--- src/rtl/writeback_arbiter.sv ---
// writeback_arbiter: merges ALU and buffered LSU results onto one regfile
// write port; tracks pending long writes and bypasses the in-flight write.
// Ports: ALU result in (+alu_stall), LSU valid/ready in, issue tracking,
// two read ports (raddr/rf_rdata in, rdata/busy out), regfile write out.
module writeback_arbiter #(
  parameter int LSU_DEPTH    = 2,
  parameter int STARVE_LIMIT = 4
) (
  input  logic        clk,
  input  logic        rst,
  input  logic        alu_valid,
  input  logic [4:0]  alu_waddr,
  input  logic [31:0] alu_wdata,
  input  logic        alu_is_upper,
  output logic        alu_stall,
  input  logic        lsu_valid,
  output logic        lsu_ready,
  input  logic [4:0]  lsu_waddr,
  input  logic [31:0] lsu_wdata,
  input  logic        issue_valid,
  input  logic        issue_long,
  input  logic [4:0]  issue_rd,
  input  logic [4:0]  raddr0,
  input  logic [4:0]  raddr1,
  input  logic [31:0] rf_rdata0,
  input  logic [31:0] rf_rdata1,
  output logic [31:0] rdata0,
  output logic [31:0] rdata1,
  output logic        busy0,
  output logic        busy1,
  output logic [4:0]  waddr,
  output logic [31:0] wdata,
  output logic        wren,
  output logic        is_upper
);

  localparam int PW = $clog2(LSU_DEPTH);
  localparam int CW = $clog2(LSU_DEPTH + 1);
  localparam int SW = $clog2(STARVE_LIMIT + 1);

  logic [4:0]    r_fifo_addr [LSU_DEPTH];
  logic [31:0]   r_fifo_data [LSU_DEPTH];
  logic [PW-1:0] r_wptr;
  logic [PW-1:0] r_rptr;
  logic [CW-1:0] r_count;
  logic [SW-1:0] r_starve;
  logic [31:0]   r_pending;
  logic          r_wren;
  logic [4:0]    r_waddr;
  logic [31:0]   r_wdata;
  logic          r_is_upper;

  logic          w_empty;
  logic          w_push;
  logic          w_sel_fifo;
  logic          w_sel_alu;
  logic          w_sel_any;
  logic [4:0]    w_sel_addr;
  logic [31:0]   w_sel_data;
  logic          w_sel_up;
  logic [4:0]    w_head_addr;
  logic [31:0]   w_set;
  logic [31:0]   w_clr;
  logic [31:0]   w_fwd;

  assign w_empty     = (r_count == '0);
  assign lsu_ready   = (r_count < CW'(LSU_DEPTH));
  assign alu_stall   = (r_starve == SW'(STARVE_LIMIT));
  assign w_push      = lsu_valid && lsu_ready;
  assign w_head_addr = r_fifo_addr[r_rptr];

  // Stall implies a non-empty FIFO, so the two selects never overlap.
  assign w_sel_fifo = !w_empty && (alu_stall || !alu_valid);
  assign w_sel_alu  = !alu_stall && alu_valid;
  assign w_sel_any  = w_sel_fifo || w_sel_alu;

  always_comb begin
    w_sel_addr = '0;
    w_sel_data = '0;
    w_sel_up   = 1'b0;
    unique case (1'b1)
      w_sel_fifo: begin
        w_sel_addr = w_head_addr;
        w_sel_data = r_fifo_data[r_rptr];
      end
      w_sel_alu: begin
        w_sel_addr = alu_waddr;
        w_sel_data = alu_wdata;
        w_sel_up   = alu_is_upper;
      end
      default: ;
    endcase
  end

  always_ff @(posedge clk) begin
    if (w_push) begin
      r_fifo_addr[r_wptr] <= lsu_waddr;
      r_fifo_data[r_wptr] <= lsu_wdata;
    end
  end

  always_ff @(posedge clk) begin
    if (rst) begin
      r_wptr  <= '0;
      r_rptr  <= '0;
      r_count <= '0;
    end else begin
      if (w_push)
        r_wptr <= r_wptr + PW'(1);
      if (w_sel_fifo)
        r_rptr <= r_rptr + PW'(1);
      if (w_push && !w_sel_fifo)
        r_count <= r_count + CW'(1);
      else if (!w_push && w_sel_fifo)
        r_count <= r_count - CW'(1);
    end
  end

  always_ff @(posedge clk) begin
    if (rst)
      r_starve <= '0;
    else if (w_empty || w_sel_fifo)
      r_starve <= '0;
    else if (!alu_stall)
      r_starve <= r_starve + SW'(1);
  end

  // Set is applied after clear so a same-edge re-issue stays pending.
  assign w_set = (issue_valid && issue_long && issue_rd != 5'd0)
               ? (32'd1 << issue_rd) : 32'd0;
  assign w_clr = w_sel_fifo ? (32'd1 << w_head_addr) : 32'd0;

  always_ff @(posedge clk) begin
    if (rst)
      r_pending <= '0;
    else
      r_pending <= (r_pending & ~w_clr) | w_set;
  end

  always_ff @(posedge clk) begin
    if (rst) begin
      r_wren     <= 1'b0;
      r_waddr    <= '0;
      r_wdata    <= '0;
      r_is_upper <= 1'b0;
    end else begin
      r_wren <= w_sel_any && (w_sel_addr != 5'd0);
      if (w_sel_any) begin
        r_waddr    <= w_sel_addr;
        r_wdata    <= w_sel_data;
        r_is_upper <= w_sel_up;
      end
    end
  end

  assign wren     = r_wren;
  assign waddr    = r_waddr;
  assign wdata    = r_wdata;
  assign is_upper = r_is_upper;

  assign w_fwd  = r_is_upper ? {r_wdata[15:0], 16'h0000} : r_wdata;
  assign rdata0 = (r_wren && r_waddr == raddr0) ? w_fwd : rf_rdata0;
  assign rdata1 = (r_wren && r_waddr == raddr1) ? w_fwd : rf_rdata1;
  assign busy0  = (raddr0 != 5'd0) && r_pending[raddr0];
  assign busy1  = (raddr1 != 5'd0) && r_pending[raddr1];

endmodule

--- config.mk ---
export PLATFORM = ihp-sg13g2
export DESIGN_NAME = writeback_arbiter
export DESIGN_NICKNAME = d
export VERILOG_FILES = /design/src/rtl/writeback_arbiter.sv
export SDC_FILE = /design/constraint.sdc
export NUM_CORES = 1
export LEC_CHECK = 0
export ABC_AREA = 1
export BUFFER_PORTS_ARGS = -buffer_cell sg13g2_buf_4
export CAP_MARGIN = 10
export CORE_MARGIN = 24
export CORE_UTILIZATION = 55
export CTS_CLUSTER_SIZE = 4
export DETAILED_ROUTE_END_ITERATION = 8
export HOLD_SLACK_MARGIN = 0.03
export MAX_ROUTING_LAYER = Metal4
export PLACE_DENSITY = 0.94
export SLEW_MARGIN = 30
export SYNTH_ARGS = -nofsm -noshare
export SYNTH_HDL_FRONTEND = slang
export SYNTH_SLANG_ARGS = --single-unit
--- constraint.sdc ---
create_clock -name clk -period 1.4 [get_ports clk]
set_clock_uncertainty 0.2 [all_clocks]
set_input_delay 0.14 -clock clk [delete_from_list [all_inputs] [get_ports clk]]
set_output_delay 0.14 -clock clk [all_outputs]
set_load 0.005 [all_outputs]
; Word level (Yosys, flattened, before mapping)
; Memories as Yosys holds them, arrays and structs flattened. A register that Yosys moved wholly into a read port is not among the register bits.
; Cells that the tools add are included.
[word_totals]
memories = 2
mem_bits_rw = 74
register_bits = 78
[memory_table]
columns = name, depth, width, read_ports, rd_ports_with_merged_regs, wr, line
row1 = r_fifo_data, 2, 32, 1, 1, 1, 42  ; logic [31:0] r_fifo_data [LSU_DEPTH];
row2 = r_fifo_addr, 2, 5, 1, 1, 1, 41  ; logic [4:0] r_fifo_addr [LSU_DEPTH];
[op_classes]
addsub = 5
n_reduce_logical = 27
eq_ne = 3
muxes = 20
shifts = 2
magnitude_cmp = 3
bitwise = 3
[ops]
columns = op, n
row1 = 32-bit 2-to-1 mux, 5
row2 = 32-bit case mux with 2 select lines, 1
row3 = "1-bit by 5-bit left shift with 32-bit output, first input constant", 2
row4 = 32-bit AND, 1
row5 = 32-bit inverter, 1
row6 = 32-bit OR, 1
row7 = 5-bit nonzero test, 4
row8 = 1-bit logical AND, 12
row9 = "5-bit by 6-bit less-than comparator with 1-bit output, second input constant", 2
row10 = 1-bit binary-select mux with 5-bit select, 2
row11 = 5-bit equality test, 2
row12 = 5-bit case mux with 2 select lines, 1
row13 = 1-bit 2-to-1 mux, 9
row14 = 1-bit zero test, 5
row15 = 2-bit 2-to-1 mux, 2
row16 = "3-bit by 1-bit adder with 3-bit output, second input constant", 1
row17 = "3-bit equality test, second input constant", 1
row18 = 1-bit logical OR, 3
row19 = "1-bit adder, second input constant", 2
row20 = "2-bit by 1-bit adder with 2-bit output, second input constant", 1
row21 = 2-bit zero test, 1
row22 = "2-bit less-than comparator, second input constant", 1
row23 = 2-bit nonzero test, 1
row24 = 2-bit OR reduction, 1
row25 = "2-bit by 1-bit subtractor with 2-bit output, second input constant", 1

; Depth between registers and ports, before layout
; Gate-level depths: netlist of run 1.
[logic_depth]
depth_word = 7
mapped_depth = 11

; Least setup slack after synthesis of run 1
; Ideal clock, no wire load.
[synth_path]
path_type = register to register
start = register (tool-made name)
end = register r_pending[27]
arrival_ns = 0.896
required_time_ns = 1.070
stages_incl_launch_ff = 8
setup_slack_ns = 0.174
path_buffers = 1
path_cell_list = dfrbpq_1 > buf_16 > o21ai_1 > nand2_2 > nor3_2 > nand2_2 > nand2_2 > a21oi_2
[synth_lines]
columns = item, line
row1 = end signal: assignment, 137  ; r_pending <= (r_pending & ~w_clr) | w_set;
row2 = end: declaration, 47  ; logic [31:0] r_pending;

; Worst setup path after layout of run 1
[layout_path]
start = register r_waddr[4] (netlist: waddr[4])
end = output port rdata1[18]
[layout_via]
elab_chain_cells = 3
[layout_rtl]
columns = item, line
row1 = start: declaration, 49  ; logic [4:0] r_waddr;
row2 = start signal: assignment, 149  ; r_waddr <= w_sel_addr;
row3 = 5-bit equality test, 163  ; assign rdata1 = (r_wren && r_waddr == raddr1) ? w_fwd : rf_rdata1;
row4 = 1-bit logical AND, 163
row5 = 32-bit 2-to-1 mux, 163
row6 = end: declaration, 28  ; output logic [31:0] rdata1,
; Every way passes these cells.

==> results of run 1 <==
==> timing repair <==
action / in CTS / in global routing
hold buffers: 87 / 0
pin swaps: 51 / 86
setup endpoints to repair: 98 / 207
setup buffers: 28 / 52
hold endpoints to repair: 153 / 0
resized for setup: 141 / 206
==> placed cells by master, fill, tap and decap left out, drive strengths merged, types with 16 or more instances in the layout <==
| master | synthesis | routed |
|---|---|---|
| dfrbpq | 153 | 153 |
| a22oi | 35 | 35 |
| nor3 | 19 | 19 |
| o21ai | 101 | 101 |
| inv | 96 | 103 |
| nand2 | 336 | 336 |
| nand3 | 28 | 28 |
| buf | 87 | 551 |
| nor2b | 38 | 38 |
| nor2 | 81 | 81 |
| nor4 | 16 | 16 |
| tiehi | 1 | 153 |
| dlygate4sd3 | 0 | 87 |
| a21oi | 157 | 157 |
| nand2b | 62 | 62 |
| nand3b | 32 | 32 |
==> kinds of logic after synthesis <==
| group | Yosys count |
|---|---|
| simple gates | 614 |
| compound gates | 293 |
| buf+inv | 183 |
| flops | 153 |
| xor+xnor | 5 |
| other cells | 1 |
==> tightest hold or removal path, delay by kind of cell, from the launching register on <==
| kind | cells | cell delay [ns] |
|---|---|---|
| AO/OA/AOI/OAI | 1 | 0.04 |
| flip-flops | 1 | 0.18 |
| AND/OR/NAND/NOR | 1 | 0.05 |
==> where the power goes <==
group,internal [mW],switching [mW]
clock network,3.42,1.97
registers,6.52,0.343
logic,1.30,1.58
==> state kept, by name (all words and copies together), names as in the netlist, named ones only <==
| name | count |
|---|---|
| is_upper | 1 |
| r_count | 2 |
| r_fifo_addr | 10 |
| r_fifo_data | 64 |
| r_pending | 32 |
| r_rptr | 1 |
| r_starve | 3 |
| r_wptr | 1 |
| waddr | 5 |
| wdata | 32 |
| wren | 1 |
==> routing by layer <==
metal   routed length [µm]  part of all wire (%)  track usage [%]
Metal2               34100                    39             44.5
Metal4               20800                    24             7.53
Metal3               32400                    37             23.3
Metal5                   0                     0                -
==> layout make-up <==
class / count / area [µm²]
Multi-Input combinational cell: 912 / 8750
Timing Repair Buffer: 589 / 8100
Sequential cell: 153 / 7560
Fill cell: 604 / 2220
Clock buffer: 49 / 1500
Tie cell: 153 / 1110
Inverter: 96 / 586
Clock inverter: 7 / 38.1
Antenna cell: 3 / 16.3
==> synth_stat cells, types with 2 or more instances <==
library cell | instances | area, µm²
a21oi_1 | 139 | 1260
a21oi_2 | 18 | 261
a22oi_1 | 35 | 380
buf_1 | 27 | 196
buf_2 | 44 | 399
buf_4 | 11 | 160
buf_8 | 4 | 94.3
dfrbpq_1 | 153 | 7500
inv_1 | 88 | 479
inv_2 | 7 | 50.8
nand2_1 | 305 | 2210
nand2_2 | 31 | 337
nand2b_1 | 62 | 562
nand3_1 | 28 | 254
nand3b_1 | 32 | 406
nor2_1 | 77 | 559
nor2_2 | 4 | 43.5
nor2b_1 | 37 | 336
nor3_1 | 6 | 54.4
nor3_2 | 13 | 212
nor4_1 | 16 | 174
o21ai_1 | 101 | 916
xnor2_1 | 2 | 29.0
xor2_1 | 3 | 43.5
==> per-stage QoR <==
step                worst slack (ns)  cells
CTS                           -0.392   1912
global route                  -0.661   1962
finish                        -0.576   1962
floorplan                      0.174   1401
global placement             -0.0549   1740
detailed placement            -0.151   1741
==> worst max path at each step <==
stage,start,end,slack [ns],cells past startpoint
2_1_floorplan,register,r_pending[27],0.17,7
3_3_place_gp,waddr[1],rdata1[0],-0.05,8
3_5_place_dp,raddr1[4],rdata1[23],-0.15,11
4_1_cts,waddr[1],rdata0[7],-0.39,10
5_1_grt,waddr[2],rdata1[18],-0.66,10
6_report,waddr[4],rdata1[18],-0.58,9
==> run summary, run 1 <==
Minimum clock period: 1.98 ns
Final Cycle Share: 141%
Starting Density: 57.0%
Total power: 15.1 mW
Die width: 224 µm
Placed wire-length estimate: 41700 µm
Antenna-violating nets left: 0
Hold Path Stages: 2
Final instance area: 27700 µm²
Initial DRT Pass Iterations: 5
Clock latency on the worst-skew pair: 0.39 ns
Critical Path Start Type: register
Fin Setup TNS: -44.22 ns
Worst-path clk slew: 0.03 ns
Worst hold path type: reg -> reg
Yosys cell types: 30
Crit Path Category: reg -> out
Simple-Gate Fraction of Synth Area: 30.5%
Clock sinks: 153
Status: finished with violations
Largest net degree at the start of global routing: 17
Fmax: 506 MHz
Post-synthesis mux area share: 0%
Worst Hold Slack: 0.101 ns
Worst EP arrival: 1.64 ns
Max-fanout violation count: 1
Row count: 45
Failing checks: max-fanout violations, negative setup slack
Vias in the first global route: 12000
Worst hold path endpoint: r_fifo_data[0][14]
Utilization after layout: 92.6%
Reg2Reg Depth: 8
Pwr Density: 547 nW/µm²
Rel. slew slack: 80.7%
Buf/Inv on CP: 4
Slowest cell on crit path: dfrbpq_2
Xor/xnor share of the synthesized area: 0.426%
Crit path cell chain: a22oi_1 > nand3_1 > nor3_2 > buf_8 > buf_16 > buf_8 > nand3b_1 > nand2_2 > buf_4
Placer Congestion: 0.815
Total gr overflow: 0
Slew Limit Fails: 0
Syn_area_per_cell: 13.6 µm²
Seq/Total Area, Yosys: 44.0%
Share of cells above drive strength 1: 37.3%
Final wirelength: 87300 µm
Number of synthesized register bits: 153
RSZ-0062 raised after global routing: true
NumNets Final: 2114
Overall Global Routing Usage: 25.0%
TritonCTS Buffers: 49
CTS root buf: buf_8
IO Count: 267
YS warnings: 1
Post-synthesis compound-gate area fraction: 16.6%
Endpoints failing hold: 0
Largest family of logic cells by synthesized area: simple AND/OR/NAND/NOR gates
Most used cell, CP: buf_8
Synthesized instance count: 1249
RR Startpoint: r_starve[2]
Final setup fails: 180
Worst slew pin tran: 0.484 ns
First-pass GRT wire length: 101000 µm
Kind of cell adding the most delay to the critical path: simple AND/OR/NAND/NOR gates
H-tree levels: 5
Initial antenna violation count: 3
Worst VDD drop: 9.03 mV
Leakage: 498 nW
Final WS setup: -0.576 ns
Die ar.: 50100 µm²
Max incr delay on CP: 0.21 ns
Area Overhead vs Synth: 62.5%
Die H: 224 µm
Dpl cell area: 22600 µm²
Max-cap violations: 0
Clock Path Buffers: 3
Crit path max fanout: 6
Critical path required time: 1.06 ns
Tapcell count: 0
Synth Flop Type: dfrbpq_1
Mapped Area: 17000 µm²
DR WL/cell: 44.5 µm
Crit path capture type: primary output
Initial DRC count: 2493
CTS tree: done
Worst min-delay path startpoint: r_fifo_data[0][14]
DRC: 0
Via count: 14500
Core Area: 29900 µm²
IO Port Bufs: 266
Worst r2r dst: r_starve[2]
Vias per inst: 7.37
FF-to-FF setup slack: -0.44 ns
Note: power is estimated with default switching activity, not from simulation.
==> run 2: changes to the inputs <==
--- a/config.mk
+++ b/config.mk
@@ -9,12 +9,12 @@
 export BUFFER_PORTS_ARGS = -buffer_cell sg13g2_buf_4
 export CAP_MARGIN = 10
 export CORE_MARGIN = 24
-export CORE_UTILIZATION = 55
+export CORE_UTILIZATION = 50
 export CTS_CLUSTER_SIZE = 4
 export DETAILED_ROUTE_END_ITERATION = 8
 export HOLD_SLACK_MARGIN = 0.03
 export MAX_ROUTING_LAYER = Metal4
-export PLACE_DENSITY = 0.94
+export PLACE_DENSITY = 0.9
 export SLEW_MARGIN = 30
 export SYNTH_ARGS = -nofsm -noshare
 export SYNTH_HDL_FRONTEND = slang
==> constraint.sdc (replaced) <==
create_clock -name clk -period 1.7 [get_ports clk]
set_clock_uncertainty 0.2 [all_clocks]
set_input_delay 0.17 -clock clk [delete_from_list [all_inputs] [get_ports clk]]
set_output_delay 0.17 -clock clk [all_outputs]
set_load 0.005 [all_outputs]
==> run summary, run 2 (same netlist as run 1, synthesis figures left out) <==
Final Cycle Share: 116%
Row count: 48 (was 45)
Core Area: 33400 µm² (was 29900 µm²)
Max reg flops: 64 (unchanged)
IO Count: 267 (unchanged)
Slowest cell on crit path: dfrbpq_2 (unchanged)
Placer Congestion: 0.800 (was 0.815)
IO Port Bufs: 266 (unchanged)
Share of cells above drive strength 1: 26.8% (was 37.3%)
Initial antenna violation count: 0 (was 3)
Crit path max fanout: 7 (was 6)
DR WL/cell: 31.7 µm (was 44.5 µm)
Status: finished with violations (unchanged)
TritonCTS Buffers: 49 (unchanged)
Initial DRT Pass Iterations: 5 (unchanged)
Minimum clock period: 1.97 ns
Leakage: 728 nW (was 498 nW)
NumNets Final: 2042 (was 2114)
Worst-path clk slew: 0.03 ns (about the same)
Tapcell count: 0 (unchanged)
Clock sinks: 153 (unchanged)
Total power: 11.7 mW (was 15.1 mW)
Max-cap violations: 0 (unchanged)
Clock latency on the worst-skew pair: 0.38 ns (was 0.39 ns)
Worst VDD drop: 9.99 mV (was 9.03 mV)
Worst EP arrival: 1.60 ns (was 1.64 ns)
Area Overhead vs Synth: 54.9% (was 62.5%)
Register area: 7500 µm² (was 7560 µm²)
Rel. slew slack: 83.3% (was 80.7%)
Utilization after layout: 78.8% (was 92.6%)
Failing checks: max-fanout violations, negative setup slack (unchanged)
Slew Limit Fails: 0 (unchanged)
Crit path capture type: primary output (unchanged)
Endpoints failing hold: 0 (unchanged)
CTS tree: done (unchanged)
DRC: 0 (unchanged)
Max incr delay on CP: 0.20 ns (was 0.21 ns)
First-pass GRT wire length: 84600 µm (was 101000 µm)
CTS root buf: buf_8 (unchanged)
Most frequent cells in the layout: 268 x buf_4, 253 x nand2_1, 153 x tiehi (was 281 x buf_4, 202 x nand2_1, 153 x tiehi)
Fill count: 1187 (was 604)
Largest Register: r_fifo_data (unchanged)
Initial DRC count: 1151 (was 2493)
Critical Path Start Type: register (unchanged)
Die H: 232 µm (was 224 µm)
Multi-input logic area: 8300 µm² (was 8750 µm²)
Metal4 routed WL: 7570 µm (was 20800 µm)
H-tree levels: 5 (unchanged)
Antenna cells: 0 (was 3)
Max-fanout violation count: 1 (unchanged)
Fin Setup TNS: -11.70 ns (was -44.22 ns)
Commonest non-fill, non-tap cell in the layout: buf_4 (unchanged)
Starting Density: 50.9% (was 57.0%)
Crit Path Category: reg -> out (unchanged)
Vias in the first global route: 11000 (was 12000)
Die width: 232 µm (was 224 µm)
Worst Hold Slack: 0.0826 ns (was 0.101 ns)
Placement Setup Slack: 0.0326 ns (was -0.151 ns)
Die ar.: 54100 µm² (was 50100 µm²)
Worst hold path type: reg -> reg (unchanged)
Overall Global Routing Usage: 19.2% (was 25.0%)
Final wirelength: 59900 µm (was 87300 µm)
Vias per inst: 6.13 (was 7.37)
Antenna-violating nets left: 0 (unchanged)
DR WL Metal3: 23800 µm (was 32400 µm)
RSZ-0062 raised after global routing: true (unchanged)
Via count: 11600 (was 14500)
Crit path cell chain: xor2_1 > nor3_1 > nand4_1 > buf_4 > buf_16 > buf_16 > o21ai_1 > buf_4 (was a22oi_1 > nand3_1 > nor3_2 > buf_8 > buf_16 > buf_8 > nand3b_1 > nand2_2 > buf_4)
Final setup fails: 64 (was 180)
Worst slew pin tran: 0.418 ns (was 0.484 ns)
Total gr overflow: 0 (unchanged)
Placed wire-length estimate: 39800 µm (was 41700 µm)
Critical path required time: 1.33 ns (was 1.06 ns)
Pwr Density: 442 nW/µm² (was 547 nW/µm²)
Final WS setup: -0.268 ns (was -0.576 ns)
Largest net degree at the start of global routing: 17 (unchanged)
Clock Path Buffers: 3 (unchanged)
Metal2 wire length: 28500 µm (was 34100 µm)
Fmax: 508 MHz
## run 2: cell count changes in the layout (fill, tap and decap cells not counted), moves of 25 or more
cell      delta
dfrbpq_2    -33
buf_8       -28
buf_2       -39
a21oi_1     +25
nand2_2     -51
dfrbpq_1    +33
nand2_1     +51
a21oi_2     -25
## run 2: final cells by class
class                   instances  area share [%]
multi-input cells             912            31.5
flip-flops and latches        153            28.5
repair buffers                517            27.9
clock buffers                  49            5.71
tie cells                     153            4.21
inverters                      96            2.08
clock inverters                 7           0.145
## run 2: repair_timing
| item | CTS | global route |
|---|---|---|
| endpoints found under the hold margin | 153 | 0 |
| setup buffers | 14 | 8 |
| hold buffers | 89 | 0 |
| pin swaps | 17 | 14 |
| endpoints found under the setup margin | 64 | 85 |
| gates resized for setup | 83 | 59 |
## run 2: through the flow
step           instances  instance area (µm²)
6_report            1887                26400
5_1_grt             1887                26400
4_1_cts             1879                25800
3_5_place_dp        1720                22200
3_3_place_gp        1720                22200
2_1_floorplan       1401                18100
## run 2: report_power, final
| part | internal [mW] | total (mW) | switching, mW |
|---|---|---|---|
| Sequential | 5.36 | 5.57 | 0.208 |
| Clock | 2.80 | 4.20 | 1.40 |
| Combinational | 0.917 | 1.89 | 0.969 |
| Total | 9.09 | 11.7 | 2.57 |
## run 2: worst paths after layout
check                    from     endpoint  slack, ns  depth (start not counted)
setup reg to reg  r_starve[0]     wdata[7]       0.12                          9
hold reg to reg   r_starve[0]  r_starve[0]       0.08                          1
setup / recovery     waddr[4]   rdata0[18]      -0.27                          8
hold / removal    r_starve[0]  r_starve[0]       0.08                          1
## run 2: worst max-delay path: cells and delay by family (launching register included)
kind | cells | cell delay, ns
compound gates | 1 | 0.11
xor+xnor | 1 | 0.11
buf+inv | 4 | 0.48
flops | 1 | 0.20
simple gates | 2 | 0.30
## run 2: layer usage
metal | global-route usage [%] | part of all wire (%)
Metal2 | 33.8 | 48
Metal3 | 19.6 | 40
Metal4 | 4.00 | 13
Metal5 | - | 0
